`config.mk`:
```
export PLATFORM = ihp-sg13g2
export DESIGN_NAME = round_robin_arbiter_lock_flat
export DESIGN_NICKNAME = d
export VERILOG_FILES = /design/src/rtl/round_robin_arbiter_lock_if.sv /design/src/rtl/round_robin_arbiter_lock.sv /design/src/flat_wrapper.sv
export SDC_FILE = /design/constraint.sdc
export NUM_CORES = 1
export LEC_CHECK = 0
export ABC_AREA = 1
export BUFFER_PORTS_ARGS = -buffer_cell sg13g2_buf_2
export CAP_MARGIN = 20
export CORE_MARGIN = 20
export CORE_UTILIZATION = 30
export CTS_BUF_LIST = sg13g2_buf_4
export DETAILED_ROUTE_END_ITERATION = 8
export GPL_TIMING_DRIVEN = 0
export SLEW_MARGIN = 20
export SYNTH_ARGS = -nofsm -noshare
export SYNTH_HDL_FRONTEND = slang
export SYNTH_SLANG_ARGS = --single-unit
```
`constraint.sdc`:
```
create_clock -name clock -period 2.75 [get_ports clock]
set_clock_uncertainty 0.05 [all_clocks]
set_input_delay 0 -clock clock [delete_from_list [all_inputs] [get_ports clock]]
set_output_delay 0 -clock clock [all_outputs]
set_load 0.05 [all_outputs]
```
`src/rtl/round_robin_arbiter_lock_if.sv`:
```
// Request/grant bundle between the switch-control FSM (master) and the round-robin arbiter (slave).
`ifndef NPORT
`define NPORT 5
`endif

interface round_robin_arbiter_lock_if #(
    parameter int SIZE  = `NPORT,
    parameter int IDX_W = $clog2(SIZE)
);
    logic [SIZE-1:0]  requests;
    logic [SIZE-1:0]  mask;
    logic             enable;
    // 'release' is a reserved word in SystemVerilog, hence the longer name.
    logic             releaseGrant;
    logic [SIZE-1:0]  grant;
    logic [IDX_W-1:0] selectedOutput;
    logic             isOutputSelected;

    modport master (
        output requests, mask, enable, releaseGrant,
        input  grant, selectedOutput, isOutputSelected
    );

    modport slave (
        input  requests, mask, enable, releaseGrant,
        output grant, selectedOutput, isOutputSelected
    );
endinterface

```
`src/rtl/round_robin_arbiter_lock.sv`:
```
// Round-robin arbiter that locks the winning port until an explicit release,
// with masked ports and same-cycle handover on release.
`ifndef NPORT
`define NPORT 5
`endif

module round_robin_arbiter_lock #(
    parameter int SIZE = `NPORT
) (
    input  logic                          clock,
    input  logic                          reset,
    round_robin_arbiter_lock_if.slave     bus
);
    localparam int IDX_W = $clog2(SIZE);

    typedef enum logic {IDLE, GRANTED} state_t;

    state_t           r_state;
    state_t           w_nextState;
    logic [IDX_W-1:0] r_lastport;
    logic [IDX_W-1:0] w_nextLastport;
    logic [IDX_W-1:0] w_winner;
    logic             w_found;
    logic [SIZE-1:0]  w_elig;
    int               w_dist;
    int               w_bestDist;

    assign w_elig = bus.requests & ~bus.mask;

    // Distance 0 is the port right after lastport; lastport itself is SIZE-1, so it is checked last.
    always_comb begin
        w_found    = 1'b0;
        w_winner   = '0;
        w_dist     = 0;
        w_bestDist = SIZE;
        for (int p = 0; p < SIZE; p++) begin
            w_dist = (p + SIZE - 1 - int'(r_lastport)) % SIZE;
            if (w_elig[p] && (w_dist < w_bestDist)) begin
                w_bestDist = w_dist;
                w_winner   = IDX_W'(p);
                w_found    = 1'b1;
            end
        end
    end

    always_comb begin
        w_nextState    = r_state;
        w_nextLastport = r_lastport;
        case (r_state)
            IDLE: begin
                if (bus.enable && w_found) begin
                    w_nextState    = GRANTED;
                    w_nextLastport = w_winner;
                end
            end
            GRANTED: begin
                if (bus.releaseGrant) begin
                    if (bus.enable && w_found) begin
                        w_nextLastport = w_winner;
                    end else begin
                        w_nextState = IDLE;
                    end
                end
            end
        endcase
    end

    always_ff @(posedge clock) begin
        if (!reset) begin
            r_state    <= IDLE;
            r_lastport <= IDX_W'(SIZE - 1);
        end else begin
            r_state    <= w_nextState;
            r_lastport <= w_nextLastport;
        end
    end

    // While granted, lastport always names the owner, so outputs decode from registers only.
    always_comb begin
        bus.grant            = '0;
        bus.selectedOutput   = '0;
        bus.isOutputSelected = 1'b0;
        if (r_state == GRANTED) begin
            bus.grant            = SIZE'(1) << r_lastport;
            bus.selectedOutput   = r_lastport;
            bus.isOutputSelected = 1'b1;
        end
    end
endmodule

```
`src/flat_wrapper.sv`:
```
// flat-port wrapper written by rule: the top's interface ports become plain ports
module round_robin_arbiter_lock_flat 
#(
    parameter int SIZE = `NPORT
)
  (clock, reset, bus_requests, bus_mask, bus_enable, bus_releaseGrant, bus_grant, bus_selectedOutput, bus_isOutputSelected);
  round_robin_arbiter_lock_if #(.SIZE(SIZE)) bus_i ();
  input  logic clock;
  input  logic reset;
  input wire logic [$bits(bus_i.requests)-1:0] bus_requests;
  input wire logic [$bits(bus_i.mask)-1:0] bus_mask;
  input wire logic [$bits(bus_i.enable)-1:0] bus_enable;
  input wire logic [$bits(bus_i.releaseGrant)-1:0] bus_releaseGrant;
  output wire logic [$bits(bus_i.grant)-1:0] bus_grant;
  output wire logic [$bits(bus_i.selectedOutput)-1:0] bus_selectedOutput;
  output wire logic [$bits(bus_i.isOutputSelected)-1:0] bus_isOutputSelected;
  assign bus_i.requests = bus_requests;
  assign bus_i.mask = bus_mask;
  assign bus_i.enable = bus_enable;
  assign bus_i.releaseGrant = bus_releaseGrant;
  assign bus_grant = bus_i.grant;
  assign bus_selectedOutput = bus_i.selectedOutput;
  assign bus_isOutputSelected = bus_i.isOutputSelected;
  round_robin_arbiter_lock #(.SIZE(SIZE)) u_core (.clock(clock), .reset(reset), .bus(bus_i));
endmodule
```
==> results by group <==
Worst setup path
  • Kind of critical path: reg2reg
  • Crit. End Element: register
  • Slowest library cell on the worst path: dfrbpq_1
  • Most Frequent Cell on Critical Path: nand2_2
  • Delay-heaviest family, CP: simple AND/OR/NAND/NOR gates
  • Crit path largest cell delay: 180 ps
  • Startpoint type of the worst setup path: register
  • Crit path DAT: 2440 ps
  • CP Max Fanout: 8
  • WP buf/inv: 3
  • Req. time, crit path: 2740 ps

Pwr
  • Leakage: 171 nW
  • Worst vdd ir: 3920 µV
  • PD cells: 187 mW/mm²

Timing
  • Measured slew at the worst slew-check pin: 178 ps
  • Hold WS: 79.3 ps
  • Tcrit/Tclk final: 0.893
  • Final Max Tran Viols: 0
  • Tmin final: 2460 ps
  • Final setup viols: 0
  • Setup TNS: 0 ps
  • Fmax: 0.407 GHz
  • Final Hold Viols: 0
  • Worst slew margin: 0.929
  • RSZ-0062 raised after global routing: false
  • Max-fanout violation count: 0

Clock tree
  • Hold_buf cts: 1
  • Clock-pin slew on the worst setup and hold paths: roughly 30 ps
  • Worst-skew pair later-pin latency: 150 ps
  • Clock buffer depth: 2
  • Num CTS Buffers: 3
  • Resize count post-CTS: 0
  • CTS sink cnt: 4
  • Root Driver: buf_4
  • TritonCTS clock tree: done
  • Post-CTS Setup Repair Bufs: 0
  • Htree depth: 1

Route
  • Post-DRT Antenna Nets: 0
  • TritonRoute pass-1 iters: 4
  • Wire per inst: roughly 16 µm
  • DR vias: 848
  • Iteration-0 DRC Markers: 16
  • DRC viols: 0
  • Via density: 4.76
  • DRT Wirelength: about 2.9 mm

Final layout
  • Most frequent cells in the layout: nand2_1 (34), nor2_1 (22), buf_2 (22)
  • Commonest non-fill, non-tap cell in the layout: nand2_1
  • Area delta synth->final: 20.7%
  • Fill cells: 314
  • ANT cells: 0
  • Nets: 194
  • Share of cells above drive strength 1: 0.326

Synthesis
  • #FFs+latches synth: 4
  • Sequential area share after synthesis: 0.137
  • Yosys warning count: 1
  • Gate count after technology mapping: 147
  • Syn_area_per_cell: 9.74 µm²
  • Post-synth top area cell: nand2_1
  • Yosys top cell area share: 0.172
  • Distinct cell type count after synthesis: 20
  • Post-Syn Area: 0.00143 mm²
  • Synth area leaders: nand2_1 (17%), dfrbpq_1 (14%), nand2_2 (12%)

Hold path
  • Worst hold path class: in2reg

Global routing
  • Antenna violations before repair: 0
  • Vias in the first global route: 897
  • First-pass GRT wire length: ~4.8 mm
  • Final global-route overflow total: 0
  • GRT Resource Usage Total: 0.0341
  • Largest net degree at the start of global routing: 9

Placed design
  • Detailed placer's ending HPWL: 2.49 mm
  • Port-buffer cells: 22
  • GPL Wtd Cong: about 0.51

Floorplanning
  • Row Count: 17
  • Io pins: 23
  • Core Area: 0.00441 mm²
  • Tap Cells: 0
  • Die H: 109 µm
  • Initial Util: 0.325
  • Die Area: 0.0119 mm²
  • Die extent in x: 109 µm

Run status
  • Status: finished, final reports clean

Run
  • Max cap viols: 0
## worst paths after layout
kind | slack (ps) | start | depth (start not counted) | end
worst min register to register | 450 | u_core.r_lastport[1] | 3 | u_core.r_lastport[1]
worst min-delay path | 80 | bus_enable | 5 | u_core.r_state
worst max register to register | 290 | u_core.r_lastport[2] | 27 | u_core.r_lastport[1]
worst max-delay path | 290 | u_core.r_lastport[2] | 27 | u_core.r_lastport[1]
## report_power, final
part	internal, W	switching (W)
Combinational	0.0000719	0.000103
Sequential	0.0000869	0.00000590
Clock	0.0000395	0.0000155
## layout make-up
cell class,instances,area [µm²],area share
Sequential cell,4,196,0.113
Tie cell,4,29.0,0.0168
Buffer,2,47.2,0.0273
Inverter,20,112,0.0651
Multi-Input combinational cell,120,1070,0.619
Timing Repair Buffer,25,230,0.133
Clock buffer,3,43.5,0.0252
## synth_stat cells
cell type   n
tiehi       1
a21oi_1     2
inv_1      18
nor2b_1     4
buf_8       2
nor2b_2     4
nand2b_1    6
nand3_1    15
nor2_1     22
a21oi_2     2
nand2b_2    2
dfrbpq_1    4
nor3_1      2
nand2_1    34
nor4_1      1
nor2_2      5
nand2_2    16
o21ai_1     4
inv_2       2
xor2_1      1
## through the flow
stage	worst slack (ps)	util	instances	power, W	area (µm²)
after detailed placement	316	0.378	174	0.000267	1670
after CTS	298	0.392	178	0.000324	1730
after floorplan	772	-	150	0.000232	1450
after global placement	438	0.375	172	0.000267	1650
final	294	0.392	178	0.000323	1730
after global routing	7.44	0.392	178	0.000348	1730
## per-layer routing
metal   GRT usage  routed length [µm]  vias up
Metal1          -                   -      508
Metal2     0.0776                1510      338
Metal3     0.0604                1350        2
Metal4          0                   7        0
Metal5          0                   0        -
## kinds of logic (layout without fill, tap and decap cells)
family,Yosys count,count (layout),synth area share
compound gates,8,8,0.0583
buf+inv,22,50,0.112
xor+xnor,1,1,0.0101
simple gates,111,111,0.678
flops,4,4,0.137
other cells,1,4,0.00507
## tightest hold or removal path, stage by stage
cell and delay, ps:
buf_2 60, inv_1 40, a21oi_2 50, nor2b_1 70
nor2b_1 40
## registers in the layout, indices dropped and copies added, names as in the netlist
register and cells:
u_core.r_lastport 3, u_core.r_state 1
Note: power is estimated with default switching activity, not from simulation.
